<file path="src/rtl/wb_src_pkg.sv">
// wb_src_pkg: shared types and constants for the write-back source sequencer.
//   state_t    : FSM state encoding (IDLE/WAIT/WRITE/ERR)
//   WB_*       : write-back class codes, also used as the mux selector value
//   needs_wait : true for classes whose data comes from a multi-cycle producer
package wb_src_pkg;

  typedef enum logic [1:0] {
    ST_IDLE  = 2'd0,
    ST_WAIT  = 2'd1,
    ST_WRITE = 2'd2,
    ST_ERR   = 2'd3
  } state_t;

  localparam logic [2:0] WB_ALU     = 3'd0;
  localparam logic [2:0] WB_HI      = 3'd1;
  localparam logic [2:0] WB_LO      = 3'd2;
  localparam logic [2:0] WB_MEM     = 3'd3;
  localparam logic [2:0] WB_SHIFT   = 3'd4;
  localparam logic [2:0] WB_LUI     = 3'd5;
  localparam logic [2:0] WB_LINK    = 3'd6;
  localparam logic [2:0] WB_ILLEGAL = 3'd7;

  // HI/LO come from the mult/div unit, MEM from the memory port.
  function automatic logic needs_wait(input logic [2:0] wb_class);
    case (wb_class)
      WB_HI, WB_LO, WB_MEM: needs_wait = 1'b1;
      default:              needs_wait = 1'b0;
    endcase
  endfunction

endpackage

</file>
<file path="src/rtl/wb_wait_timer.sv">
// wb_wait_timer: wait-cycle counter with synchronous clear and enable.
//   clk, reset_n : clock, asynchronous active-low reset
//   clr          : clear counter to 0 (has priority over en)
//   en           : increment once per cycle while below MAX_WAIT
//   tc           : terminal count, high while count == MAX_WAIT
module wb_wait_timer #(
  parameter int MAX_WAIT = 40,
  parameter int CNT_W    = 6
) (
  input  logic clk,
  input  logic reset_n,
  input  logic clr,
  input  logic en,
  output logic tc
);

  localparam logic [CNT_W-1:0] TC_VAL = CNT_W'(MAX_WAIT);
  localparam logic [CNT_W-1:0] ONE    = CNT_W'(1);

  logic [CNT_W-1:0] count_r;

  // Wait counter; saturates at the terminal value so it can never wrap.
  always_ff @(posedge clk or negedge reset_n) begin
    if (!reset_n) begin
      count_r <= '0;
    end else if (clr) begin
      count_r <= '0;
    end else if (en && !tc) begin
      count_r <= count_r + ONE;
    end else begin
      count_r <= count_r;
    end
  end

  assign tc = (count_r == TC_VAL);

endmodule

</file>
<file path="src/rtl/wb_src_ctrl.sv">
// wb_src_ctrl: write-back source sequencer for the multicycle core.
// Accepts one write-back request in IDLE, drives the register-write-data mux
// selector, waits on memory / mult-div where needed and then strobes the
// register-bank write enable. Illegal classes and stuck producers pulse error.
//   clk, reset_n         : clock, asynchronous active-low reset
//   start                : request strobe (only looked at in IDLE)
//   wb_class, dest_reg   : source class and destination register of the request
//   mem_ready            : memory read data valid (class MEM)
//   muldiv_done          : mult/div result valid (classes HI, LO)
//   selector, reg_addr   : captured mux select / write address (registered)
//   reg_write            : one-cycle write strobe, suppressed for $zero
//   busy, done, error    : status (all registered)
module wb_src_ctrl
  import wb_src_pkg::*;
#(
  parameter int MAX_WAIT = 40,
  parameter int CNT_W    = 6
) (
  input  logic       clk,
  input  logic       reset_n,
  input  logic       start,
  input  logic [2:0] wb_class,
  input  logic [4:0] dest_reg,
  input  logic       mem_ready,
  input  logic       muldiv_done,
  output logic [2:0] selector,
  output logic       reg_write,
  output logic [4:0] reg_addr,
  output logic       busy,
  output logic       done,
  output logic       error
);

  state_t state_r;
  logic   ready_s;
  logic   tc_s;
  logic   in_wait_s;

  assign in_wait_s = (state_r == ST_WAIT);

  // Counter is held at zero outside WAIT, so it reads 0 on the first WAIT cycle.
  wb_wait_timer #(
    .MAX_WAIT (MAX_WAIT),
    .CNT_W    (CNT_W)
  ) u_timer (
    .clk     (clk),
    .reset_n (reset_n),
    .clr     (!in_wait_s),
    .en      (in_wait_s),
    .tc      (tc_s)
  );

  // Pick the ready input that belongs to the captured class; the other is ignored.
  always_comb begin
    ready_s = 1'b0;
    case (selector)
      WB_MEM:       ready_s = mem_ready;
      WB_HI, WB_LO: ready_s = muldiv_done;
      default:      ready_s = 1'b0;
    endcase
  end

  // Sequencer FSM with capture registers and registered strobes.
  always_ff @(posedge clk or negedge reset_n) begin
    if (!reset_n) begin
      state_r   <= ST_IDLE;
      selector  <= 3'b000;
      reg_addr  <= 5'd0;
      reg_write <= 1'b0;
      busy      <= 1'b0;
      done      <= 1'b0;
      error     <= 1'b0;
    end else begin
      reg_write <= 1'b0;
      done      <= 1'b0;
      error     <= 1'b0;
      case (state_r)
        ST_IDLE: begin
          if (start) begin
            selector <= wb_class;
            reg_addr <= dest_reg;
            busy     <= 1'b1;
            if (wb_class == WB_ILLEGAL) begin
              state_r <= ST_ERR;
              error   <= 1'b1;
            end else if (needs_wait(wb_class)) begin
              state_r <= ST_WAIT;
            end else begin
              state_r   <= ST_WRITE;
              reg_write <= (dest_reg != 5'd0);
              done      <= 1'b1;
            end
          end else begin
            busy <= 1'b0;
          end
        end
        ST_WAIT: begin
          // Ready takes priority over the timeout on the terminal cycle.
          if (ready_s) begin
            state_r   <= ST_WRITE;
            reg_write <= (reg_addr != 5'd0);
            done      <= 1'b1;
          end else if (tc_s) begin
            state_r <= ST_ERR;
            error   <= 1'b1;
          end else begin
            state_r <= ST_WAIT;
          end
        end
        ST_WRITE, ST_ERR: begin
          state_r <= ST_IDLE;
          busy    <= 1'b0;
        end
        default: begin
          state_r <= ST_IDLE;
          busy    <= 1'b0;
        end
      endcase
    end
  end

endmodule

</file>
<file path="config.mk">
export PLATFORM = ihp-sg13g2
export DESIGN_NAME = wb_src_ctrl
export DESIGN_NICKNAME = d
export VERILOG_FILES = /design/src/rtl/wb_src_pkg.sv /design/src/rtl/wb_wait_timer.sv /design/src/rtl/wb_src_ctrl.sv
export SDC_FILE = /design/constraint.sdc
export NUM_CORES = 1
export LEC_CHECK = 0
export ABC_CLOCK_PERIOD_IN_PS = 980
export BUFFER_PORTS_ARGS = -buffer_cell sg13g2_buf_1
export CAP_MARGIN = 20
export CORE_AREA = 18 18 81 84
export DETAILED_ROUTE_END_ITERATION = 10
export DIE_AREA = 0 0 99 102
export PLACE_DENSITY = 0.68
export SYNTH_ARGS = -nofsm -noshare
export SYNTH_HDL_FRONTEND = slang
export SYNTH_SLANG_ARGS = --single-unit
</file>
<file path="constraint.sdc">
create_clock -name clk -period 0.98 [get_ports clk]
set_input_delay 0.098 -clock clk [delete_from_list [all_inputs] [get_ports clk]]
set_output_delay 0.098 -clock clk [all_outputs]
set_load 0.01 [all_outputs]
</file>
==> results of run 1 <==
[cell type report]
class	count	share of cell area, %
timing repair buffer	29	11.5
sequential	20	52.2
inverter	4	1.26
clock buffer	5	2.42
multi-input combinational	55	32.6
[Yosys cell counts, drive strengths merged]
master  instances  area share [%]
buf             1             1.4
nor2b           2             1.1
nor2            9             4.0
a21o            2             1.6
xor2            2             1.8
xnor2           3             2.7
dfrbpq         20              60
and3            1            0.78
nor4            2             1.3
nand2b          4             2.5
nand4           3             2.0
nor3            1             1.0
o21ai           6             3.3
nand3           3             1.7
nand2           5             2.2
mux2            8             9.2
a21oi           1            0.55
and2            3             1.7
inv             4             1.4
[report_power, final]
part | total (mW) | switching, mW | internal [mW]
Sequential | 1.61 | 0.124 | 1.49
Clock | 0.258 | 0.156 | 0.101
Combinational | 0.609 | 0.289 | 0.320
[cell families (layout without fill, tap and decap cells)]
group                  Yosys count  in the layout
AO/OA/AOI/OAI                    9              9
XOR/XNOR                         5              5
buffers and inverters            5             38
flip-flops                      20             20
multiplexers                     8              8
AND/OR/NAND/NOR                 33             33
[layer usage]
metal   vias to the layer above  wire (um)  GRT usage, %
Metal1                      356          -             -
Metal2                      268       1480          10.0
Metal3                       10       1110          6.73
Metal4                        0         50         0.329
Metal5                        -          0             0
[critical path: stages (launching register included)]
cell      delay, ps
dfrbpq_1        220
mux2_1          180
mux2_1          140
and2_1          100
o21ai_1          90
[registers in the layout, indices dropped and copies added (netlist names)]
signal           cells
done                 1
state_r              2
selector             3
reg_write            1
reg_addr             5
busy                 1
u_timer.count_r      6
error                1
[metrics by stage]
step,cell area [sq um],hold WS (ps),std cells
after global placement,1830,287,108
after floorplan,1640,194,80
final,1880,89.1,113
after CTS,1880,82.1,113
after detailed placement,1830,275,108
after global routing,1880,79.8,113
[how the worst min path moves through the flow]
stage	from	slack [ps]	endpoint	depth (start not counted)
after floorplan	dest_reg[2]	190	reg_addr[2]	2
after global placement	dest_reg[2]	290	reg_addr[2]	3
after detailed placement	dest_reg[2]	280	reg_addr[2]	3
after CTS	dest_reg[2]	80	reg_addr[2]	3
after global routing	dest_reg[2]	80	reg_addr[2]	3
final	dest_reg[2]	90	reg_addr[2]	3
==> impl_metrics.csv, run 1 <==
group,metric,value,unit
die,ios,25,
synthesis,syn_inst,80,
power_and_ir_drop,worst_ir_drop_vdd,8320,uV
sta,fmax,1.16,GHz
detailed_routing,viasPerCell,5.61,
synthesis,ys_types,22,
final_layout,finish.net_count,128,
sta,period_needed,861,ps
detailed_routing,postRouteAntennaNets,0,
sta,slew_headroom,93.3,%
detailed_routing,wl,2.65,mm
final_layout,final_cell_mix,"26 x buf_1, 20 x dfrbpq_1, 9 x nor2_1, 8 x buf_2, 6 x o21ai_1",
die,core,4010,sq um
setup_path,timing.rr.end,"state_r[0]",
clock_tree,cts_setup_buffers,0,
final_layout,multi_input_area,611,sq um
detailed_routing,drt-pass1-iter-count,4,
final_layout,fin_util,46.8,%
final_layout,areaGrowthSynthToFinish,14.5,%
hold_path,hold_path.class,"in2reg",
sta,rsz0062_at_grt,"no",
global_route,grt_overflow,0,
final_layout,drive_above_1_share,12.4,%
setup_path,cp_max_fo,4,
sta,drv_fanout,0,
setup_path,r2r_start,"selector[0]",
final_layout,num_antenna_cells,0,
die,die_w,99,um
synthesis,synth_xor_area_share,4.43,%
job,max_cap_viol_count,0,
synthesis,avgSynthCellArea,20.5,sq um
placement,dp_worst_setup_slack,133,ps
global_route,grt_pass1_wl,4.41,mm
synthesis,syn-cell-area,1640,sq um
run_status,status,"completed",
detailed_routing,vias,634,
setup_path,critPathKind,"reg2reg",
final_layout,fill_cells,240,
synthesis,synth_compound_area_share,5.43,%
global_route,grt_max_degree,9,
power_and_ir_drop,powerDensity,1320,nW/um^2
setup_path,r2r_slack,120,ps
clock_tree,cts_tree,"done",
clock_tree,cts_root_buf,"buf_2",
sta,hold_viol,0,
setup_path,arrival,910,ps
synthesis,synthMuxAreaShare,9.19,%
detailed_routing,drc,0,
synthesis,synth_comb_area_leader,"simple AND/OR/NAND/NOR gates",
placement,gp_congestion,0.517,
clock_tree,cts.sinks,20,
global_route,grt_pass1_vias,716,
synthesis,yosys.area_share.simple,18.3,%
sta,setup_viol,0,
setup_path,worstPathRequired,1030,ps
detailed_routing,wl_per_cell,23.4,um
clock_tree,postCtsHoldBufs,0,
die,die_area,10100,sq um
clock_tree,clk_pin_slew_worst_paths,60,ps
placement,portBuffers,24,
clock_tree,cts-htree-levels,2,
setup_path,startpoint_type,"flop",
synthesis,synth_warnings,1,
die,fp-row-count,17,
sta,tightest_slew,168,ps
die,die-height,102,um
power_and_ir_drop,p_total,2.48,mW
setup_path,cp-end-kind,"flop",
synthesis,synth-seq-cells,20,
clock_tree,ctsResizeCount,0,
setup_path,ff2ff_path_depth,4,
sta,worst_slack,119,ps
clock_tree,cts_buffer_depth,2,
die,num_tap_cells,0,
setup_path,cp-startpoint,"selector[0]",
placement,dp_hpwl,2.14,mm
sta,period_share,87.8,%
final_layout,final_common_cell,"buf_1",
final_layout,seq_area,980,sq um
clock_tree,clk_latency,180,ps
power_and_ir_drop,leakage,141,nW
synthesis,synthesis.nets,93,
global_route,antenna_found_initial,0,
sta,finClkSkew,3.71,ps
setup_path,cp-endpoint,"state_r[0]",
die,start_util,40.9,%
clock_tree,numCtsBuffers,5,
synthesis,ys_seq_area_share,59.8,%
global_route,grt_use_total,4.18,%
sta,drv_slew,0,
sta,fin_setup_tns,0,ps
detailed_routing,drt_iter0_drc,25,
Note: power is estimated with default switching activity, not from simulation.
==> inputs of run 2 (changes only) <==
- CELL_PAD_IN_SITES_DETAIL_PLACEMENT: default -> 0
- CELL_PAD_IN_SITES_GLOBAL_PLACEMENT: default -> 2
- CORE_AREA: 18 18 81 84 -> default
- CORE_UTILIZATION: default -> 35
- DIE_AREA: 0 0 99 102 -> default
- PLACE_DENSITY: 0.68 -> 0.81
==> run 2 against run 1 <==
Net effect:
- core utilization down 3.9 points
- global-route usage is 0.33 points lower
- clock skew about the same
- first-iteration DRC count is 24% higher
- setup slack got worse by 26 ps
- final area grew 0.19%
- critical endpoint is now reg_addr[1]
==> impl_metrics.csv, run 2 (synthesis results as in run 1) <==
group,metric,value,unit
detailed_routing,postRouteAntennaNets,0,
detailed_routing,drc,0,
job,max_cap_viol_count,0,
setup_path,r2r_slack,90,ps
die,die_w,103,um
global_route,grt_overflow,0,
setup_path,cp-end-kind,"flop",
setup_path,r2r_start,"state_r[0]",
detailed_routing,vias,652,
clock_tree,ctsResizeCount,0,
placement,portBuffers,24,
global_route,grt_pass1_vias,726,
global_route,grt_use_total,3.85,%
setup_path,arrival,960,ps
clock_tree,cts_buffer_depth,2,
power_and_ir_drop,powerDensity,1320,nW/um^2
global_route,grt_max_degree,8,
detailed_routing,drt_iter0_drc,31,
sta,drv_slew,0,
sta,tightest_slew,211,ps
clock_tree,postCtsHoldBufs,0,
final_layout,regMostFlops,"u_timer.count_r",
die,die_area,10700,sq um
final_layout,num_antenna_cells,0,
clock_tree,numCtsBuffers,5,
die,die-height,103,um
die,num_tap_cells,0,
run_status,status,"completed",
clock_tree,clk_pin_slew_worst_paths,60,ps
detailed_routing,wirelength_metal2,1.41,mm
final_layout,drive_above_1_share,10.5,%
clock_tree,cts_root_buf,"buf_2",
power_and_ir_drop,worst_ir_drop_vdd,4330,uV
clock_tree,cts-htree-levels,2,
final_layout,final_cell_mix,"29 x buf_1, 20 x dfrbpq_1, 9 x nor2_1, 6 x o21ai_1, 6 x buf_2",
die,ios,25,
placement,dp_hpwl,2.13,mm
global_route,antenna_found_initial,0,
detailed_routing,wl,2.67,mm
setup_path,worstPathRequired,1050,ps
final_layout,largest_reg_flops,6,
setup_path,ff2ff_path_depth,3,
hold_path,holdCritStartpoint,"dest_reg[2]",
hold_path,hold-path-endpoint,"reg_addr[2]",
clock_tree,cts_tree,"done",
sta,drv_fanout,0,
final_layout,reg_top3,"u_timer.count_r (6), reg_addr (5), selector (3)",
placement,gp_congestion,0.525,
final_layout,final_common_cell,"buf_1",
sta,period_share,90.5,%
hold_path,holdPathStages,3,
detailed_routing,wl_metal4,65,um
clock_tree,cts.sinks,20,
clock_tree,cts_setup_buffers,0,
sta,fin_setup_tns,0,ps
sta,finClkSkew,3.97,ps
setup_path,timing.rr.end,"reg_addr[1]",
sta,fmax,1.13,GHz
final_layout,fin_util,42.9,%
setup_path,critPathKind,"reg2reg",
sta,rsz0062_at_grt,"no",
sta,setup_viol,0,
hold_path,hold_path.class,"in2reg",
detailed_routing,drt-pass1-iter-count,4,
global_route,grt_pass1_wl,4.31,mm
detailed_routing,metal3_length,1.19,mm
setup_path,startpoint_type,"flop",
placement,dp_worst_setup_slack,117,ps
setup_path,cp_max_fo,6,
sta,worst_slack,93.2,ps
die,fp-row-count,17,
final_layout,areaGrowthSynthToFinish,14.7,%
die,start_util,37.4,%
clock_tree,clk_latency,180,ps
sta,period_needed,887,ps
sta,hold_viol,0,
power_and_ir_drop,leakage,160,nW
final_layout,finish.net_count,129,
die,core,4380,sq um
detailed_routing,viasPerCell,5.72,
sta,slew_headroom,91.6,%
detailed_routing,wl_per_cell,23.4,um
-- run 2: changes by cell type in the layout (fill, tap and decap cells not counted), sizes merged --
cell | previous run | this run
buf | 34 | 35
-- run 2: per-layer routing --
| layer | track usage, % | up-vias | part of all wire, % |
|---|---|---|---|
| Metal1 | - | 356 | - |
| Metal2 | 10.1 | 287 | 53 |
| Metal3 | 5.88 | 9 | 45 |
| Metal4 | 0 | 0 | 2.4 |
| Metal5 | 0 | - | 0 |
-- run 2: final cells by class --
type | count | area [sq um]
Fill cell | 284 | 2500
Timing Repair Buffer | 30 | 220
Sequential cell | 20 | 980
Multi-Input combinational cell | 55 | 611
Inverter | 4 | 23.6
Clock buffer | 5 | 45.4
-- run 2: where the power goes --
group,switching [mW],internal [mW]
clock,0.160,0.101
sequential,0.129,1.48
combinational,0.288,0.322
total,0.577,1.91
-- run 2: metrics by stage --
stage / instance area (sq um) / std cells / hold slack (ps) / total power, mW
3_5_place_dp: 1830 / 109 / 267 / 2.25
2_1_floorplan: 1640 / 80 / 194 / 2.03
5_1_grt: 1880 / 114 / 50.4 / 2.62
3_3_place_gp: 1830 / 109 / 268 / 2.26
6_report: 1880 / 114 / 69.4 / 2.48
4_1_cts: 1880 / 114 / 59.9 / 2.51
-- run 2: worst max-delay path by stage --
stage                     cells past startpoint         from  slack [ps]           to
final                                         3   state_r[0]          90  reg_addr[1]
after global routing                          4  selector[0]          30        error
after CTS                                     3   state_r[0]         100  reg_addr[1]
after detailed placement                      3   state_r[0]         120  reg_addr[0]
after global placement                        4  selector[0]         130    reg_write
after floorplan                               4  selector[0]         180    reg_write
-- run 2: critical path, cell delays in order, from the launching register on --
cell,delay (ps)
dfrbpq_1,210
nor3_2,150
buf_1,190
mux2_2,210
==> inputs of run 3 (changes only) <==
- ABC_CLOCK_PERIOD_IN_PS: 980 -> 1100
- CORE_UTILIZATION: 35 -> 25
- PLACE_DENSITY: 0.81 -> 0.61
- clock period: 0.98 -> 1.1 ns (I/O delays scaled with it)
==> run 3 against run 2 <==
Net effect:
- clock skew down 1.6 ps
- final cell count is 1.8% lower
- global-route usage is 0.62 points lower
- non-clock buffer count fell by 2
- critical path depth unchanged
- flip-flop and latch count stayed put
- sequential power is 11% lower
- critical endpoint is now reg_addr[0]
- setup slack improved by 100 ps
==> impl_metrics.csv, run 3 (synthesis results as in run 1) <==
group,metric,value,unit
run_status,status,"completed",
sta,fmax,1.11,GHz
clock_tree,clk_pin_slew_worst_paths,40,ps
sta,tightest_slew,223,ps
setup_path,worstPathRequired,1170,ps
sta,setup_viol,0,
clock_tree,clk_latency,190,ps
final_layout,seq_area,980,sq um
final_layout,largest_reg_flops,6,
detailed_routing,wirelength_metal2,1.53,mm
power_and_ir_drop,leakage,286,nW
clock_tree,numCtsBuffers,5,
die,core,6400,sq um
detailed_routing,drt_iter0_drc,25,
final_layout,regMostFlops,"u_timer.count_r",
setup_path,cp-end-kind,"flop",
sta,drv_slew,0,
sta,hold_viol,0,
final_layout,areaGrowthSynthToFinish,15.7,%
detailed_routing,wl,2.84,mm
setup_path,arrival,970,ps
global_route,grt_max_degree,9,
die,num_tap_cells,0,
final_layout,final_cell_mix,"25 x buf_1, 20 x dfrbpq_1, 9 x nor2_1, 6 x o21ai_1",
sta,rsz0062_at_grt,"no",
final_layout,fin_cells,112,
detailed_routing,postRouteAntennaNets,0,
clock_tree,cts_tree,"done",
placement,gp_congestion,0.504,
global_route,grt_pass1_vias,720,
die,fp-row-count,21,
sta,fin_setup_tns,0,ps
global_route,antenna_found_initial,0,
detailed_routing,drc,0,
clock_tree,cts.sinks,20,
sta,period_needed,903,ps
detailed_routing,wl_per_cell,25.3,um
sta,slew_headroom,91.1,%
detailed_routing,vias,640,
clock_tree,cts-htree-levels,2,
power_and_ir_drop,worst_ir_drop_vdd,3340,uV
placement,place_inst,107,
setup_path,startpoint_type,"flop",
detailed_routing,wl_metal4,18,um
setup_path,cp_max_fo,6,
detailed_routing,top_layer_used,"Metal4",
global_route,grt_overflow,0,
detailed_routing,metal3_length,1.29,mm
final_layout,num_antenna_cells,0,
setup_path,critPathKind,"reg2reg",
final_layout,finish.net_count,127,
die,die_w,116,um
global_route,grt_pass1_wl,4.59,mm
die,die-height,116,um
sta,drv_fanout,0,
die,die_area,13400,sq um
final_layout,fill_cells,448,
die,start_util,25.6,%
placement,portBuffers,24,
global_route,grt_use_total,3.23,%
detailed_routing,viasPerCell,5.71,
die,ios,25,
detailed_routing,drt-pass1-iter-count,4,
final_layout,drive_above_1_share,12.5,%
clock_tree,cts_root_buf,"buf_4",
clock_tree,postCtsHoldBufs,0,
sta,period_share,82.1,%
final_layout,final_common_cell,"buf_1",
sta,finClkSkew,2.40,ps
power_and_ir_drop,powerDensity,1210,nW/um^2
job,max_cap_viol_count,0,
final_layout,multi_input_area,611,sq um
final_layout,reg_top3,"u_timer.count_r (6), reg_addr (5), selector (3)",
clock_tree,ctsResizeCount,0,
hold_path,hold_path.class,"in2reg",
clock_tree,cts_setup_buffers,0,
clock_tree,cts_buffer_depth,2,
placement,dp_hpwl,2.34,mm
-- run 3: final timing paths --
check	start	to	slack (ps)	depth (start not counted)
max in group asynchronous	reset_n	state_r[1]	630	2
max	state_r[0]	reg_addr[0]	200	3
max reg2reg	state_r[0]	reg_addr[0]	200	3
min	dest_reg[2]	reg_addr[2]	100	3
min in group asynchronous	reset_n	u_timer.count_r[4]	280	1
min reg2reg	busy	busy	310	1
-- run 3: critical path, cell delays in order, from the launching register on --
cell	delay, ps
dfrbpq_1	200
nor3_2	170
buf_1	200
mux2_2	210
-- run 3: metal layers --
layer	up-vias	track usage (%)
Metal1	353	-
Metal2	281	7.73
Metal5	-	0
Metal3	6	5.46
Metal4	0	0
-- run 3: area by class of cell --
class                           instances  share of cell area (%)
Clock buffer                            5                    3.83
Sequential cell                        20                    51.7
Timing Repair Buffer                   28                    11.0
Multi-Input combinational cell         55                    32.2
Inverter                                4                    1.24
-- run 3: report_power, final --
part / switching (mW) / internal [mW]
registers: 0.112 / 1.33
clock network: 0.157 / 0.167
logic: 0.257 / 0.282
-- run 3: through the flow --
step           area, sq um  power [mW]  utilization [%]  hold WS (ps)  setup slack [ps]
6_report              1900        2.30             29.6           101               197
5_1_grt               1900        2.44             29.6           110               131
4_1_cts               1900        2.34             29.6          90.9               206
3_5_place_dp          1820        2.01             28.5           289               217
3_3_place_gp          1820        2.01             28.5           291               222
2_1_floorplan         1640        1.81                -           206               299
